<file path="src/rtl/slot_reel_engine.sv">
// slot_reel_engine: multi-reel slot machine core.
//   One start button launches REELS symbol counters in a staggered sequence, START_GAP cycles
//   apart. Each reel is halted by its own stop button. Once every reel has started and stopped,
//   the result is judged. A win (all symbols equal) raises fever for FEVER_HOLD cycles, bumps a
//   saturating win counter and then clears the reels.
// Ports:
//   clock      - system clock, rising edge
//   reset      - synchronous, active-high, clears all state
//   start      - start button (level; rising edge acts, only in IDLE)
//   stop       - per-reel stop buttons (level; rising edge acts on a running reel)
//   reels      - reel k symbol at [k*SYM_W +: SYM_W]
//   run_stop   - OR of all reel run flags
//   running    - per-reel run flags
//   fever      - win indication
//   win_count  - saturating number of wins since reset
//   busy       - high whenever the engine is not idle
module slot_reel_engine #(
   parameter int unsigned REELS      = 3,
   parameter int unsigned SYM_W      = 3,
   parameter int unsigned START_GAP  = 16,
   parameter int unsigned FEVER_HOLD = 32,
   parameter int unsigned WIN_W      = 8
) (
   input  logic                   clock,
   input  logic                   reset,
   input  logic                   start,
   input  logic [REELS-1:0]       stop,
   output logic [REELS*SYM_W-1:0] reels,
   output logic                   run_stop,
   output logic [REELS-1:0]       running,
   output logic                   fever,
   output logic [WIN_W-1:0]       win_count,
   output logic                   busy
);

   localparam int unsigned IDX_W  = $clog2(REELS + 1);
   localparam int unsigned GAP_W  = (START_GAP > 1) ? $clog2(START_GAP) : 1;
   localparam int unsigned HOLD_W = (FEVER_HOLD > 1) ? $clog2(FEVER_HOLD) : 1;

   localparam logic [GAP_W-1:0]  GAP_LAST  = GAP_W'(START_GAP - 1);
   localparam logic [HOLD_W-1:0] HOLD_LAST = HOLD_W'(FEVER_HOLD - 1);
   localparam logic [IDX_W-1:0]  IDX_LAST  = IDX_W'(REELS - 1);

   typedef enum logic [2:0] {
      StIdle,
      StSpinup,
      StSpin,
      StJudge,
      StWin
   } state_e;

   state_e                   state_q, state_d;
   logic                     start_dly_q, start_dly_d;
   logic [REELS-1:0]         stop_dly_q, stop_dly_d;
   logic [REELS*SYM_W-1:0]   reels_q, reels_d;
   logic [REELS-1:0]         running_q, running_d;
   logic                     fever_q, fever_d;
   logic [WIN_W-1:0]         win_count_q, win_count_d;
   logic [GAP_W-1:0]         gap_q, gap_d;
   logic [IDX_W-1:0]         idx_q, idx_d;
   logic [HOLD_W-1:0]        hold_q, hold_d;

   logic                     start_edge;
   logic [REELS-1:0]         stop_edge;
   logic                     all_equal;

   always_comb begin
      state_d     = state_q;
      start_dly_d = start;
      stop_dly_d  = stop;
      reels_d     = reels_q;
      running_d   = running_q;
      fever_d     = fever_q;
      win_count_d = win_count_q;
      gap_d       = gap_q;
      idx_d       = idx_q;
      hold_d      = hold_q;

      start_edge = start & ~start_dly_q;
      stop_edge  = stop & ~stop_dly_q;

      all_equal = 1'b1;
      for (int k = 1; k < REELS; k++) begin
         if (reels_q[k*SYM_W +: SYM_W] != reels_q[0 +: SYM_W]) begin
            all_equal = 1'b0;
         end
      end

      // Running reels advance; a stop edge halts the reel and suppresses that cycle's step.
      // Edges on idle reels fall through and are forgotten.
      for (int k = 0; k < REELS; k++) begin
         if (running_q[k]) begin
            if (stop_edge[k]) begin
               running_d[k] = 1'b0;
            end else begin
               reels_d[k*SYM_W +: SYM_W] = reels_q[k*SYM_W +: SYM_W] + SYM_W'(1);
            end
         end
      end

      unique case (state_q)
         StIdle: begin
            if (start_edge) begin
               running_d[0] = 1'b1;
               gap_d        = '0;
               idx_d        = IDX_W'(1);
               state_d      = StSpinup;
            end
         end
         StSpinup: begin
            if (gap_q == GAP_LAST) begin
               gap_d = '0;
               for (int k = 1; k < REELS; k++) begin
                  if (idx_q == IDX_W'(k)) begin
                     running_d[k] = 1'b1;
                  end
               end
               idx_d = idx_q + IDX_W'(1);
               if (idx_q == IDX_LAST) begin
                  state_d = StSpin;
               end
            end else begin
               gap_d = gap_q + GAP_W'(1);
            end
         end
         StSpin: begin
            // Every reel has been launched here, so all flags low means all stopped.
            if (running_q == '0) begin
               state_d = StJudge;
            end
         end
         StJudge: begin
            if (all_equal) begin
               fever_d = 1'b1;
               if (win_count_q != {WIN_W{1'b1}}) begin
                  win_count_d = win_count_q + WIN_W'(1);
               end
               hold_d  = '0;
               state_d = StWin;
            end else begin
               fever_d = 1'b0;
               state_d = StIdle;
            end
         end
         StWin: begin
            if (hold_q == HOLD_LAST) begin
               fever_d = 1'b0;
               reels_d = '0;
               state_d = StIdle;
            end else begin
               hold_d = hold_q + HOLD_W'(1);
            end
         end
         default: begin
            state_d = StIdle;
         end
      endcase
   end

   always_ff @(posedge clock) begin
      if (reset) begin
         state_q     <= StIdle;
         start_dly_q <= 1'b0;
         stop_dly_q  <= '0;
         reels_q     <= '0;
         running_q   <= '0;
         fever_q     <= 1'b0;
         win_count_q <= '0;
         gap_q       <= '0;
         idx_q       <= '0;
         hold_q      <= '0;
      end else begin
         state_q     <= state_d;
         start_dly_q <= start_dly_d;
         stop_dly_q  <= stop_dly_d;
         reels_q     <= reels_d;
         running_q   <= running_d;
         fever_q     <= fever_d;
         win_count_q <= win_count_d;
         gap_q       <= gap_d;
         idx_q       <= idx_d;
         hold_q      <= hold_d;
      end
   end

   assign reels     = reels_q;
   assign running   = running_q;
   assign run_stop  = |running_q;
   assign fever     = fever_q;
   assign win_count = win_count_q;
   assign busy      = (state_q != StIdle);

endmodule

</file>
<file path="config.mk">
export PLATFORM = ihp-sg13g2
export DESIGN_NAME = slot_reel_engine
export DESIGN_NICKNAME = d
export VERILOG_FILES = /design/src/rtl/slot_reel_engine.sv
export SDC_FILE = /design/constraint.sdc
export NUM_CORES = 1
export LEC_CHECK = 0
export ABC_AREA = 1
export BUFFER_PORTS_ARGS = -buffer_cell sg13g2_buf_2
export CORE_MARGIN = 22
export CORE_UTILIZATION = 61
export DETAILED_ROUTE_END_ITERATION = 8
export PLACE_DENSITY = 0.88
export SLEW_MARGIN = 10
export SYNTH_ARGS = -nofsm -noshare
export SYNTH_HDL_FRONTEND = slang
export SYNTH_SLANG_ARGS = --single-unit
</file>
<file path="constraint.sdc">
create_clock -name clock -period 3.42 [get_ports clock]
set_clock_uncertainty 0.15 [all_clocks]
set_input_delay 0.171 -clock clock [delete_from_list [all_inputs] [get_ports clock]]
set_output_delay 0.171 -clock clock [all_outputs]
set_load 0.02 [all_outputs]
</file>
<file path="ihp-sg13g2_excerpts/config.mk">
# From ihp-sg13g2/config.mk (excerpt)
# The design's config.mk overrides what is set with ?=.
export DONT_USE_CELLS += \
sg13g2_lgcp_1 \
sg13g2_sighold \
sg13g2_slgcp_1 \
sg13g2_dfrbp_2
export IO_PLACER_V ?= Metal2
export IO_PLACER_H ?= Metal3
export CORE_MARGIN ?= 17.5
export PLACE_DENSITY ?= 0.65
export MIN_ROUTING_LAYER    ?= Metal2
export MAX_ROUTING_LAYER    ?= Metal5
</file>
<file path="ihp-sg13g2_excerpts/tech.lef">
# From ihp-sg13g2/lef/sg13g2_tech.lef (excerpt)
LAYER Metal1
  TYPE ROUTING ;
  DIRECTION HORIZONTAL ;
  PITCH 0.42 ;
  WIDTH 0.16 ;
END Metal1
LAYER Metal2
  TYPE ROUTING ;
  DIRECTION VERTICAL ;
  PITCH 0.48 ;
  WIDTH 0.20 ;
END Metal2
LAYER Metal3
  TYPE ROUTING ;
  DIRECTION HORIZONTAL ;
  PITCH 0.42 ;
  WIDTH 0.20 ;
END Metal3
LAYER Metal4
  TYPE ROUTING ;
  DIRECTION VERTICAL ;
  PITCH 0.48 ;
  WIDTH 0.20 ;
END Metal4
LAYER Metal5
  TYPE ROUTING ;
  DIRECTION HORIZONTAL ;
  PITCH 0.42 ;
  WIDTH 0.20 ;
END Metal5
# From ihp-sg13g2/lef/sg13g2_stdcell.lef (excerpt)
SITE CoreSite
  CLASS CORE ;
  SIZE 0.48 BY 3.78 ;
END CoreSite
</file>
<file path="ihp-sg13g2_excerpts/setRC.tcl">
# From ihp-sg13g2/setRC.tcl (excerpt)
# kohm/um and pF/um, for estimates until the routed wires are extracted.
set_layer_rc -layer Metal2 -resistance 2.53519E-03 -capacitance 1.69121E-04
set_layer_rc -layer Metal3 -resistance 1.54329E-03 -capacitance 1.82832E-04
set_layer_rc -layer Metal4 -resistance 6.31424E-04 -capacitance 1.66454E-04
set_layer_rc -layer Metal5 -resistance 6.84051E-04 -capacitance 8.57431E-05
set_wire_rc -signal -resistance 2.07259E-03 -capacitance 1.73072E-04
set_wire_rc -clock -resistance 2.48603E-03 -capacitance 1.44812E-04
</file>
<file path="ihp-sg13g2_excerpts/cells.lib">
/* An excerpt, not the whole library; the values are those that the flow read. It holds, for a
   selection of cell families, the type with the most total area after synthesis of the first run.
   Some cells of the worst setup path after synthesis of the first run are included. Delay tables
   are given for some arcs of that path, cut to the rows and columns near its slews and loads. The
   other tables are samples, cut to their first index points. Other cells, attributes and tables are
   omitted. */
/* ihp-sg13g2/lib/sg13g2_stdcell_typ_1p20V_25C.lib */
library (sg13g2_stdcell_typ_1p20V_25C) {
  delay_model : table_lookup;
  capacitive_load_unit (1,pf);
  leakage_power_unit : "1pW";
  time_unit : "1ns";
  voltage_unit : "1V";
  nom_temperature : 25;
  nom_voltage : 1.2;
  operating_conditions (sg13g2_stdcell_typ_1p20V_25C) {
    process : 1;
    temperature : 25;
    voltage : 1.2;
  }
  power_lut_template (POWER_7x7ds1) {
    variable_1 : input_transition_time;
    variable_2 : total_output_net_capacitance;
  }
  lu_table_template (TIMING_DELAY_7x7ds1) {
    variable_1 : input_net_transition;
    variable_2 : total_output_net_capacitance;
  }
  power_lut_template (passive_POWER_7x1ds1) {
    variable_1 : input_transition_time;
  }
  cell (sg13g2_a21oi_1) {
    area : 9.072;
    cell_leakage_power : 114.477;
    pin (Y) {
      direction : "output";
      function : "!((A1*A2)+B1)";
    }
    pin (A1) {
      direction : "input";
      capacitance : 0.00301392;
    }
    pin (A2) {
      direction : "input";
      capacitance : 0.00304949;
    }
    pin (B1) {
      direction : "input";
      capacitance : 0.00287829;
    }
  }
  cell (sg13g2_dfrbpq_1) {
    area : 48.9888;
    cell_leakage_power : 510.516;
    pin (Q) {
      direction : "output";
      function : "IQ";
      timing () {
        related_pin : "CLK";
        timing_sense : non_unate;
        timing_type : rising_edge;
        cell_rise (TIMING_DELAY_7x7ds1) {
          index_1 ("0.0186, 0.0966");
          index_2 ("0.001, 0.0234, 0.039");
          values ( \
            "0.156312, 0.221556, 0.264872", \
            "0.193883, 0.259702, 0.303134" \
          );
        }
      }
    }
    pin (CLK) {
      direction : "input";
      capacitance : 0.00276968;
      internal_power () {
        rise_power (passive_POWER_7x1ds1) {
          index_1 ("0.0186, 0.0966");
          values ( \
            "0.0110468, 0.0106605" \
          );
        }
      }
    }
    pin (D) {
      direction : "input";
      capacitance : 0.00141962;
    }
    pin (RESET_B) {
      direction : "input";
      capacitance : 0.00508666;
    }
    ff (IQ,IQN) {
      clear : "RESET_B'";
      clocked_on : "CLK";
      next_state : "D";
    }
  }
  cell (sg13g2_inv_1) {
    area : 5.4432;
    cell_leakage_power : 63.0032;
    pin (Y) {
      direction : "output";
      function : "!(A)";
    }
    pin (A) {
      direction : "input";
      capacitance : 0.00286745;
    }
  }
  cell (sg13g2_nand2_1) {
    area : 7.2576;
    cell_leakage_power : 81.2456;
    pin (Y) {
      direction : "output";
      function : "!(A*B)";
      timing () {
        related_pin : "B";
        timing_sense : negative_unate;
        timing_type : combinational;
        cell_rise (TIMING_DELAY_7x7ds1) {
          index_1 ("0.0186, 0.0966");
          index_2 ("0.001, 0.0234");
          values ( \
            "0.0264791, 0.090237", \
            "0.0522366, 0.133473" \
          );
        }
      }
      internal_power () {
        related_pin : "B";
        rise_power (POWER_7x7ds1) {
          index_1 ("0.0186, 0.0966");
          index_2 ("0.001, 0.0234, 0.039");
          values ( \
            "0.00191815, 0.00206323, 0.00203896", \
            "0.00176814, 0.00192937, 0.00193448" \
          );
        }
      }
    }
    pin (A) {
      direction : "input";
      capacitance : 0.00288593;
    }
    pin (B) {
      direction : "input";
      capacitance : 0.00297812;
    }
  }
  cell (sg13g2_nand3_1) {
    area : 9.072;
    pin (Y) {
      direction : "output";
      function : "!(A*B*C)";
      timing () {
        related_pin : "C";
        timing_sense : negative_unate;
        timing_type : combinational;
        cell_fall (TIMING_DELAY_7x7ds1) {
          index_1 ("0.0186, 0.0966, 0.174, 0.3294");
          index_2 ("0.001, 0.0234");
          values ( \
            "0.0571511, 0.192513", \
            "0.0828929, 0.223763", \
            "0.099889, 0.250183", \
            "0.123249, 0.295429" \
          );
        }
      }
    }
    pin (A) {
      direction : "input";
      capacitance : 0.00287977;
    }
    pin (B) {
      direction : "input";
      capacitance : 0.00300949;
    }
    pin (C) {
      direction : "input";
      capacitance : 0.00297917;
    }
  }
  cell (sg13g2_nor2_1) {
    area : 7.2576;
    cell_leakage_power : 82.9235;
    pin (Y) {
      direction : "output";
      function : "!(A+B)";
    }
    pin (A) {
      direction : "input";
      capacitance : 0.00304068;
    }
    pin (B) {
      direction : "input";
      capacitance : 0.00291906;
    }
  }
  cell (sg13g2_nor2b_1) {
    area : 9.072;
    pin (Y) {
      direction : "output";
      function : "!(A+!B_N)";
      timing () {
        related_pin : "A";
        timing_sense : negative_unate;
        timing_type : combinational;
        cell_rise (TIMING_DELAY_7x7ds1) {
          index_1 ("0.0186, 0.0966");
          index_2 ("0.001, 0.0234");
          values ( \
            "0.035322, 0.168088", \
            "0.0582541, 0.20336" \
          );
        }
      }
    }
    pin (A) {
      direction : "input";
      capacitance : 0.00292348;
    }
    pin (B_N) {
      direction : "input";
      capacitance : 0.00226593;
    }
  }
}
</file>
After elaboration in Yosys (flattened, before gate mapping)
Index checks and enable logic that the tools add are counted.
{ "word_totals": {"ramBits": 0, "output_inout_bits": 23, "mem_count": 0, "mem_bits_ro": 0, "elab_cells": 92, "regBits": 39, "latch_bits": 0} }
{ "op_classes": {"add_sub_neg": 7, "n_bitwise": 4, "n_mux": 41, "n_reduce_logical": 12, "n_eq_ne": 18, "div_mod_pow": 0, "shift": 0, "order_cmp": 0, "mul": 0} }
{ "ops": {"columns": ["cell", "n"], "rows": [
  ["3-bit 2-to-1 mux", 12],
  ["9-bit 2-to-1 mux", 2],
  ["3-bit case mux with 5 select lines", 1],
  ["1-bit 2-to-1 mux", 14],
  ["2-bit != test (second input constant)", 7],
  ["5-bit 2-to-1 mux", 2],
  ["5-bit case mux with 2 select lines", 1],
  ["3-bit by 1-bit adder with 3-bit output (second input constant)", 3],
  ["3-bit AND reduction", 3],
  ["8-bit by 1-bit adder with 8-bit output (second input constant)", 1],
  ["2-bit 2-to-1 mux", 4],
  ["4-bit 2-to-1 mux", 2],
  ["8-bit != test (second input constant)", 1],
  ["4-bit case mux with 2 select lines", 1],
  ["3-bit by 2-bit equality test with 1-bit output (second input constant)", 2],
  ["3-bit zero test", 2],
  ["3-bit != test", 2],
  ["5-bit by 1-bit adder with 5-bit output (second input constant)", 1],
  ["5-bit equality test (second input constant)", 1],
  ["5-bit AND reduction", 1],
  ["4-bit by 1-bit adder with 4-bit output (second input constant)", 1],
  ["4-bit equality test (second input constant)", 1],
  ["2-bit case mux with 2 select lines", 1],
  ["2-bit AND reduction", 2],
  ["13 further kinds", 14]
]} }

Logic depth before layout (Yosys ltp)
Gate-level depths: netlist of the first run.
{ "depth": {"depth_word": 7, "mapped_depth": 9, "ltp_nobuf": 9} }

Worst setup path before layout of the first run
OpenSTA, ideal clock, no wires.
{ "synth_path": {"kind": "register to register", "from": "register reels_q[1], in the netlist reels[1]", "to": "register win_count_q[4], in the netlist win_count[4]", "path_slack_ns": 2.283, "period_less_slack_ns": 1.137, "stages_incl_launch_ff": 9, "required_time_ns": 3.149, "t_arrival_ns": 0.866, "cell_sequence": "dfrbpq_1 -> nand3_1 -> nand2_1 -> nand2_2 -> nor2_2 -> nand2_2 -> nor2b_1 -> nor2_1 -> nor2_1"} }
{ "synth_via": {"elab_chain_cells": 4} }
{ "synth_rtl": {"columns": ["element", "line", "source"], "rows": [
  ["start, declared", "55", "logic [REELS*SYM_W-1:0] reels_q, reels_d;"],
  ["start signal, assigned", "176", "reels_q <= reels_d;"],
  ["3-bit != test", "84", "if (reels_q[k*SYM_W +: SYM_W] != reels_q[0 +: SYM_W]) begin"],
  ["1-bit 2-to-1 mux", "84", null],
  ["1-bit 2-to-1 mux (*)", "84", null],
  ["3-bit AND reduction (no line) (*)", null, null],
  ["end signal, assigned", "179", "win_count_q <= win_count_d;"],
  ["end, declared", "58", "logic [WIN_W-1:0] win_count_q, win_count_d;"]
]} }
Mark *: on every way between the ends. The rest lies on a longest branch, timed or not.
A chain may end at the register's enable or synchronous reset.

Worst setup path after layout of the first run
{ "layout_path": {"from": "register win_count_q[0], in the netlist win_count[0]", "to": "register win_count_q[2], in the netlist win_count[2]"} }
{ "layout_via": {"elab_chain_cells": 2} }
{ "layout_rtl": {"columns": ["element"], "rows": [
  ["branches (longest 2 deep; another with 8-bit by 1-bit adder with 8-bit output)"]
]} }
Several ways; the timed one is not identified.

Cells and area after synthesis of the first run, for the excerpt's cell types
{ "synth_cells_by_type": {"columns": ["cell", "n", "area_um2"], "rows": [
  ["dfrbpq_1", 39, 1910.6],
  ["nand2_1", 43, 312.1],
  ["nor2_1", 34, 246.8],
  ["inv_1", 35, 190.5],
  ["a21oi_1", 18, 163.3],
  ["nand3_1", 15, 136.1],
  ["nor2b_1", 7, 63.5],
  ["types not in the excerpt (17)", 59, 624.1],
  ["total", 250, 3646.9]
]} }

Cell delays on the worst setup path before layout of the first run
OpenSTA, ideal clock, no wires.
{ "synth_path_start": {"kind": "register to register", "launch_clk_at_ns": 0.0000} }
{ "synth_path_arcs": {"columns": ["cell", "pins", "edges", "input_transition_ns", "fanout", "load_cap_pF", "cell_delay_ns"], "rows": [
  ["dfrbpq_1", "CLK -> Q", "rise -> rise", 0.0000, 5, 0.0348, 0.2440],
  ["nand3_1", "C -> Y", "rise -> fall", 0.1486, 1, 0.0029, 0.1066],
  ["nand2_1", "B -> Y", "fall -> rise", 0.0708, 1, 0.0060, 0.0604],
  ["nand2_2", "B -> Y", "rise -> fall", 0.0473, 2, 0.0083, 0.0589],
  ["nor2_2", "B -> Y", "fall -> rise", 0.0416, 10, 0.0359, 0.1462],
  ["nand2_2", "B -> Y", "rise -> fall", 0.1647, 5, 0.0142, 0.1064],
  ["nor2b_1", "A -> Y", "fall -> rise", 0.0694, 1, 0.0030, 0.0628],
  ["nor2_1", "B -> Y", "rise -> fall", 0.0536, 1, 0.0028, 0.0367],
  ["nor2_1", "B -> Y", "fall -> rise", 0.0402, 1, 0.0014, 0.0443]
]} }
{ "synth_path_end": {"t_arrival_ns": 0.8662, "required_time_ns": 3.1494, "path_slack_ns": 2.2832} }

==> results.tsv, run 1 <==
metric	value	unit
status	finished clean	
normalized max-slew margin	0.864	
synth top area cells	dfrbpq_1 (52%), nand2_1 (8.6%), nor2_1 (6.8%)	
Post-CTS Setup Bufs	0	
hpwl dp	4.53	mm
Worst EP required	3.38	ns
worst skew pair latency	0.22	ns
Compound-Gate Fraction of Synth Area	0.0751	
CP max FO	7	
vias in the first global route	1695	
Worst EP arrival	1.33	ns
Synth top area share	0.524	
Die W	121	um
largest net degree at the start of global routing	9	
die height	121	um
flip-flop and latch count after synthesis	39	
Post-Synthesis Cells	250	
startpoint of the worst hold path	gap_q[3]	
reg2reg setup slack	2.05	ns
FF-to-FF Start	win_count[0]	
final hold viol count	0	
setup_tns	0	ns
CP startpoint kind	flip-flop	
Routed WL	5.64	mm
Core Area	5810	um2
# Taps	0	
r2r endpoint	win_count[2]	
fin. max-slew vios	0	
CTS tree	done	
Max-cap violations	0	
largest family of logic cells by synthesized area	simple AND/OR/NAND/NOR gates	
simple-gate share of the synthesized area	0.304	
Seq/Total Area, Yosys	0.524	
Worst Tran Pin Value	0.340	ns
pre-CTS setup slack	2.08	ns
worst r2r path cells	7	
GPL Wtd Cong	0.476	
first-pass GRT wire length	9.35	mm
CP endpoint kind	flip-flop	
Sink Count	39	
fraction of layout cells with a size suffix above 1	0.157	
gr ovfl total	0	
Netlist cell types	24	
Tot Pwr	1000	uW
# DRC	0	
CTS Root Cell	buf_4	
Hold WC Path Type	reg2reg	
PortBufs	28	
Tmin final	1.37	ns
Yosys Warn Count	1	
initial antenna violation count	0	
VDD IR-drop max	1.73	mV
# nets final	338	
cts bufs inserted	9	
# H-tree levels	3	
clock-pin slew of the registers on the worst-case setup and hold paths	0.04	ns
Synth area leader	dfrbpq_1	
Via Count	1666	
I/O pins	29	
Die ar.	14700	um2
Layout area overhead	20.4	%
syn avg cell area	14.6	um2
Routed Antenna Nets	0	
worst setup margin	2.05	ns
vias per inst	5.03	
row count	20	
Mapped Area	3650	um2
Crit Path Class	reg2reg	
initial DRC count	74	
Final Cycle Share	0.401	
initial cell density of the core	0.628	
Initial DRT Pass Iterations	4	
Diodes inserted	0	
final core utilization	0.757	
final setup fails	0	
max-fanout violation count	0	
Final Hold Slack	0.141	ns
Cells on Worst Hold Path	2	
hold path endpoint	gap_q[3]	
Pwr Density	228	nW/um2
Leakage	0.109	uW
wire per inst	17.0	um
RSZ-0062 raised after global routing	no	
Max Freq	0.729	GHz
XOR/XNOR Fraction of Synth Area	0.0239	
GRT Util Overall	0.0579	
clk buf depth	2	
mux cell area share after synthesis	0	
## where the power goes
group	internal (uW)	switching, uW	total (uW)
clock	97.1	95.8	193
sequential	655	17.2	673
combinational	48.6	86.3	135
## cell families after synthesis
kind of cell    after synthesis
compound gates               30
other cells                   1
flops                        39
buf+inv                      43
simple gates                131
xor+xnor                      6
## critical path, cell delays in order (launching register included)
cell	delay, ns
dfrbpq_1	0.21
nand2_1	0.14
nor3_2	0.15
nand4_1	0.33
nand2_2	0.14
nor2_1	0.05
nor2_1	0.06
nor2_1	0.04
## cell usage in the layout (no fill, tap or decap)
| master | count |
|---|---|
| inv_1 | 36 |
| a21oi_1 | 18 |
| nand4_1 | 4 |
| inv_2 | 1 |
| dlygate4sd3_1 | 5 |
| nand2b_2 | 1 |
| nor2_2 | 3 |
| buf_1 | 5 |
| dfrbpq_1 | 39 |
| nand3b_1 | 2 |
| nor2_1 | 34 |
| nor3_1 | 8 |
| a22oi_1 | 1 |
| xnor2_1 | 6 |
| nand2_1 | 43 |
| nand2b_1 | 3 |
| and2_1 | 3 |
| nor2b_1 | 7 |
| inv_4 | 2 |
| buf_4 | 9 |
| o21ai_1 | 11 |
| buf_2 | 28 |
| tiehi | 39 |
| nand3_1 | 15 |
| nand2_2 | 4 |
| nor3_2 | 4 |
## area by class of cell
class / count / area (um2)
Fill cell: 268 / 1410
Inverter: 38 / 220
Clock inverter: 1 / 5.44
Timing Repair Buffer: 38 / 372
Clock buffer: 9 / 131
Sequential cell: 39 / 1910
Tie cell: 39 / 283
Multi-Input combinational cell: 167 / 1470
## synth_stat cells
cell	n
nor2b_1	7
nand2b_2	1
and2_1	3
dfrbpq_1	39
nand2_2	4
nand4_1	4
inv_2	1
buf_2	1
nand2b_1	3
nor2_2	3
xnor2_1	6
nor3_2	4
nand3_1	15
inv_4	2
o21ai_1	11
a22oi_1	1
tiehi	1
nor2_1	34
nand3b_1	2
nand2_1	43
nor3_1	8
buf_1	4
a21oi_1	18
inv_1	35
## worst max path at each step
stage	startpoint	endpoint	depth (start not counted)	slack, ns
2_1_floorplan	reels[1]	win_count[4]	8	2.28
3_3_place_gp	win_count[1]	win_count[3]	7	2.13
3_5_place_dp	win_count[1]	win_count[2]	7	2.08
4_1_cts	win_count[1]	win_count[2]	7	2.06
5_1_grt	win_count[1]	win_count[5]	6	1.90
6_report	win_count[0]	win_count[2]	7	2.05
## state kept, by name, summed over array words and instances (netlist names), 2 cells and up
name	cells
reels	9
win_count	8
hold_q	5
gap_q	4
running	3
state_q	3
stop_dly_q	3
idx_q	2
## per-layer routing
metal / track usage / up-vias / wire, um
Metal5: 0 / - / 0
Metal4: 0 / 0 / 78
Metal1: - / 941 / -
Metal2: 0.160 / 709 / 3310
Metal3: 0.0823 / 16 / 2250
## timing repair
| item | in CTS | in global routing |
|---|---|---|
| gates resized for setup | 0 | 0 |
| hold endpoints to repair | 8 | 0 |
| hold buffers | 5 | 0 |
## per-stage QoR
| stage | instance area (um2) | cells |
|---|---|---|
| 2_1_floorplan | 3920 | 288 |
| 3_3_place_gp | 4170 | 316 |
| 3_5_place_dp | 4170 | 316 |
| 4_1_cts | 4390 | 331 |
| 5_1_grt | 4390 | 331 |
| 6_report | 4390 | 331 |
(Power assumes the default switching activity.)
==> inputs of run 2 (changes only) <==
--- a/config.mk
+++ b/config.mk
@@ -8,9 +8,9 @@
 export ABC_AREA = 1
 export BUFFER_PORTS_ARGS = -buffer_cell sg13g2_buf_2
 export CORE_MARGIN = 22
-export CORE_UTILIZATION = 61
+export CORE_UTILIZATION = 57
 export DETAILED_ROUTE_END_ITERATION = 8
-export PLACE_DENSITY = 0.88
+export PLACE_DENSITY = 0.83
 export SLEW_MARGIN = 10
 export SYNTH_ARGS = -nofsm -noshare
 export SYNTH_HDL_FRONTEND = slang
==> constraint.sdc (replaced) <==
create_clock -name clock -period 1.4 [get_ports clock]
set_clock_uncertainty 0.15 [all_clocks]
set_input_delay 0.07 -clock clock [delete_from_list [all_inputs] [get_ports clock]]
set_output_delay 0.07 -clock clock [all_outputs]
set_load 0.02 [all_outputs]
==> run 2 against run 1 <==
  * Cell count increased by 1.8%
  * Clock power increased by 140%
  * Clock-buffer cell count unchanged
  * Maximum frequency increased by 5.8%
  * Critical path type unchanged
  * Largest cell class unchanged
==> results.tsv, run 2 (synthesized netlist as in run 1, its figures left out) <==
metric	value	unit	change
normalized max-slew margin	0.901		+0.0370
worst skew pair latency	0.22	ns	about the same
clk buf depth	2		unchanged
Diodes inserted	0		unchanged
Internal	1960	uW	+150%
initial DRC count	61		-18%
vias per inst	5.05		+0.40%
Worst Tran Pin Value	0.247	ns	-0.0927 ns
fill cell count	290		+8.2%
Initial DRT Pass Iterations	4		unchanged
Pwr Density	554	nW/um2	+140%
Tot Pwr	2460	uW	+150%
status	finished clean		
Via Count	1703		+2.2%
Die ar.	15400	um2	+4.5%
initial antenna violation count	0		unchanged
commonest non-fill, non-tap cell in the layout	nand2_1		
die height	124	um	+2.2%
Layout area overhead	21.8	%	
Tmin final	1.30	ns	-0.0748 ns
clock network fraction of design power	0.192		about the same
GPL Wtd Cong	0.500		+5.2%
Final Hold Slack	0.144	ns	+0.00259 ns
initial cell density of the core	0.605		-0.0227
Hold WC Path Type	reg2reg		
Metal4 wire len	217	um	+180%
Comb power frac	0.141		+0.006
PortBufs	28		unchanged
fraction of layout cells with a size suffix above 1	0.163		+0.00611
CTS tree	done		
Worst EP arrival	1.25	ns	-0.08 ns
Crit Path Class	reg2reg		
row count	20		unchanged
RSZ-0062 raised after global routing	no		
Sink Count	39		unchanged
# nets final	344		+1.8%
Core Area	6020	um2	+3.8%
CP max FO	4		-3
first-pass GRT wire length	9.76	mm	+4.3%
cts bufs inserted	9		unchanged
Routed Antenna Nets	0		unchanged
vias in the first global route	1705		+0.59%
Leakage	0.117	uW	+7.3%
fin. max-slew vios	0		unchanged
VDD IR-drop max	18.2	mV	+950%
CTS Root Cell	buf_4		
Final Cycle Share	0.926		+0.525
Max Freq	0.771	GHz	+5.8%
gr ovfl total	0		unchanged
final setup fails	0		unchanged
hpwl dp	4.69	mm	+3.5%
Metal2 wire length	3.38	mm	+2.1%
largest net degree at the start of global routing	9		unchanged
CP endpoint kind	flip-flop		
final core utilization	0.737		-0.0192
final hold viol count	0		unchanged
CP startpoint kind	flip-flop		
Largest register FFs	9		unchanged
wire per inst	17.6	um	+3.3%
Routed WL	5.93	mm	+5.2%
Metal3 WL	2.33	mm	+3.6%
setup_tns	0	ns	unchanged
commonest cells after routing, fill and taps aside	nand2_1 (43), dfrbpq_1 (39), tiehi (39)		
net switching power	496	uW	+150%
max-fanout violation count	0		unchanged
Worst EP required	1.35	ns	-2.03 ns
clock-pin slew of the registers on the worst-case setup and hold paths	0.04	ns	about the same
I/O pins	29		unchanged
GRT Util Overall	0.0561		-0.00188
# Taps	0		unchanged
Die W	124	um	+2.2%
Sw Ratio	0.202		+0.00252
# DRC	0		unchanged
# H-tree levels	3		unchanged
sequential group share of total power	0.668		-0.004
Max-cap violations	0		unchanged
run 2: changes by cell type in the layout (fill, tap and decap cells not counted), sizes merged:
cell,before,now
buf,42,48
run 2: area by class of cell:
cell class                 count  area, um2  share of cell area
clock inverter                 1       5.44             0.00123
sequential                    39       1910               0.430
multi-input combinational    167       1470               0.331
clock buffer                   9        131              0.0294
inverter                      38        220              0.0494
tie                           39        283              0.0637
timing repair buffer          44        421              0.0948
run 2: critical path, stage by stage, from the launching register on:
cell      delay (ns)
dfrbpq_1        0.22
nand2_1         0.12
nor3_1          0.22
nor2_1          0.10
nor2_1          0.13
nand3_1         0.10
nand2_1         0.05
nor2b_1         0.10
run 2: stage by stage:
stage / setup slack, ns / instance area, um2 / std cells
5_1_grt: 0.0320 / 4440 / 337
2_1_floorplan: 0.263 / 3920 / 288
3_3_place_gp: 0.177 / 4210 / 320
4_1_cts: 0.0987 / 4430 / 335
3_5_place_dp: 0.109 / 4210 / 320
6_report: 0.103 / 4440 / 337
run 2: per-layer routing:
metal   part of all wire  track usage  vias to the layer above
Metal1                 -            -                      954
Metal2              0.57        0.156                      710
Metal3              0.39       0.0778                       39
Metal4             0.037            0                        0
Metal5                 0            0                        -
run 2: repair_timing:
item / in CTS / in global routing
resized for setup: 0 / 0
setup endpoints to repair: 0 / 2
hold buffers: 5 / 0
setup buffers: 0 / 2
hold endpoints to repair: 8 / 0
run 2: worst paths after layout:
kind | startpoint | slack (ns) | cells past startpoint | endpoint
worst min-delay path | gap_q[3] | 0.14 | 2 | gap_q[3]
worst min register to register | gap_q[3] | 0.14 | 2 | gap_q[3]
worst max-delay path | gap_q[0] | 0.10 | 7 | state_q[0]
worst max register to register | gap_q[0] | 0.10 | 7 | state_q[0]
run 2: power groups by stage:
stage	clock (uW)	sequential, uW	combinational [uW]
floorplan	0	1660	235
global placement	0	1660	314
detailed placement	0	1660	325
CTS	485	1640	334
global route	530	1650	382
finish	471	1640	346
==> inputs of run 3 (changes only) <==
--- a/config.mk
+++ b/config.mk
@@ -7,10 +7,12 @@
 export LEC_CHECK = 0
 export ABC_AREA = 1
 export BUFFER_PORTS_ARGS = -buffer_cell sg13g2_buf_2
+export CELL_PAD_IN_SITES_DETAIL_PLACEMENT = 0
+export CELL_PAD_IN_SITES_GLOBAL_PLACEMENT = 1
 export CORE_MARGIN = 22
-export CORE_UTILIZATION = 57
+export CORE_UTILIZATION = 45
 export DETAILED_ROUTE_END_ITERATION = 8
-export PLACE_DENSITY = 0.83
+export PLACE_DENSITY = 0.84
 export SLEW_MARGIN = 10
 export SYNTH_ARGS = -nofsm -noshare
 export SYNTH_HDL_FRONTEND = slang
==> run 3 against run 2 <==
  * Critical path depth shrank 1
  * Worst hold slack gained 0.0025 ns
  * Die area increased by 17%
  * Via count down 4.4%
==> results.tsv, run 3 (synthesized netlist as in run 1, its figures left out) <==
metric	value	unit	change
status	finished clean		
CP endpoint kind	flip-flop		
normalized max-slew margin	0.918		+0.0164
Max Freq	0.795	GHz	+3.1%
commonest non-fill, non-tap cell in the layout	nand2_1		
CTS tree	done		
final hold viol count	0		unchanged
clk buf depth	2		unchanged
cell family with most CP delay	simple AND/OR/NAND/NOR gates		
GRT Util Overall	0.0477		-0.00838
worst-path cell chain	nor2_1, nand4_1, nand2_1, nand2b_2, o21ai_1, a21oi_1		
setup_tns	0	ns	unchanged
PortBufs	28		unchanged
Worst Tran Pin Value	0.206	ns	-0.0411 ns
placed insts	321		+0.31%
CTS Root Cell	buf_4		
Routed Antenna Nets	0		unchanged
Die W	134	um	+8.1%
Initial DRT Pass Iterations	4		unchanged
Critical-path top delay cell	dfrbpq_1		
Diodes inserted	0		unchanged
CP startpoint kind	flip-flop		
Core Area	7800	um2	+30%
Largest register FFs	9		unchanged
Worst EP required	1.36	ns	about the same
final setup fails	0		unchanged
Routed WL	5.79	mm	-2.5%
RSZ-0062 raised after global routing	no		
die height	134	um	+8.1%
initial antenna violation count	0		unchanged
Layout area overhead	21.4	%	
Final Cycle Share	0.898		-0.0280
fraction of layout cells with a size suffix above 1	0.155		-0.00844
Finished Layout Cells	336		-0.30%
Crit Path Class	reg2reg		
CP bufs+invs	0		unchanged
# DRC	0		unchanged
# Taps	0		unchanged
commonest cells after routing, fill and taps aside	nand2_1 (43), dfrbpq_1 (39), tiehi (39)		
vias in the first global route	1664		-2.4%
# nets final	343		-0.29%
cts bufs inserted	9		unchanged
VDD IR-drop max	3.67	mV	-80%
clock-pin slew of the registers on the worst-case setup and hold paths	0.04	ns	about the same
vias per inst	4.85		-4.1%
Tmin final	1.26	ns	-0.0392 ns
fill cell count	461		+59%
Worst EP arrival	1.22	ns	-0.03 ns
gr ovfl total	0		unchanged
worst skew pair latency	0.23	ns	about the same
row count	23		+15%
CP peak stage delay	0.23	ns	about the same
I/O pins	29		unchanged
post-CTS sizing	0		unchanged
Leakage	0.224	uW	+92%
Pwr Density	556	nW/um2	+0.37%
initial DRC count	56		-8.2%
Die ar.	18000	um2	+17%
hpwl dp	4.50	mm	-3.9%
wire per inst	17.2	um	-2.2%
CP max FO	5		+1
largest net degree at the start of global routing	9		unchanged
initial cell density of the core	0.467		-0.138
Via Count	1628		-4.4%
Max-cap violations	0		unchanged
# H-tree levels	3		unchanged
GPL Wtd Cong	0.466		-6.8%
Sink Count	39		unchanged
first-pass GRT wire length	9.35	mm	-4.2%
Hold WC Path Type	reg2reg		
max-fanout violation count	0		unchanged
fin. max-slew vios	0		unchanged
[run 3: path summary, 6_finish.rpt]
kind / from / to / slack [ns] / cells after the start
hold / removal: gap_q[3] / gap_q[3] / 0.15 / 2
setup / recovery: state_q[0] / idx_q[0] / 0.14 / 6
hold reg to reg: gap_q[3] / gap_q[3] / 0.15 / 2
setup reg to reg: state_q[0] / idx_q[0] / 0.14 / 6
[run 3: final cells by class]
type	count	area [um2]	share of cell area
clock buffer	9	131	0.0295
tie	39	283	0.0639
clock inverter	1	5.44	0.00123
timing repair buffer	43	408	0.0922
inverter	38	220	0.0496
sequential	39	1910	0.431
multi-input combinational	167	1470	0.332
[run 3: worst min-delay path: cells and delay by family (launching register included)]
kind | cells | cell delay, ns
AOI/OAI and AO/OA | 1 | 0.05
DFF | 1 | 0.18
and+or+nand+nor | 1 | 0.04
[run 3: through the flow]
step	instance area (um2)	setup slack, ns	hold slack [ns]	total power [uW]	utilization
2_1_floorplan	3920	0.263	0.0101	1890	-
3_3_place_gp	4210	0.163	0.0858	1980	0.540
3_5_place_dp	4210	0.155	0.0879	1990	0.540
4_1_cts	4430	0.133	0.149	2490	0.568
5_1_grt	4430	0.0373	0.166	2560	0.568
6_report	4430	0.142	0.147	2460	0.568
[run 3: power by group]
| group | internal, uW | switching, uW | total, uW |
|---|---|---|---|
| Sequential | 1600 | 42.7 | 1640 |
| Combinational | 123 | 209 | 332 |
| Clock | 237 | 249 | 487 |
| Total | 1960 | 501 | 2460 |
[run 3: repair_timing]
action,in CTS,in global routing
endpoints found under the setup margin,0,0
hold endpoints to repair,9,0
setup buffers,0,0
hold buffers,5,0
[run 3: routing by layer]
| layer | vias to the layer above | wire length [um] | track usage |
|---|---|---|---|
| Metal5 | - | 0 | 0 |
| Metal4 | 0 | 40 | 0 |
| Metal3 | 14 | 2370 | 0.0682 |
| Metal2 | 660 | 3370 | 0.130 |
| Metal1 | 954 | - | - |
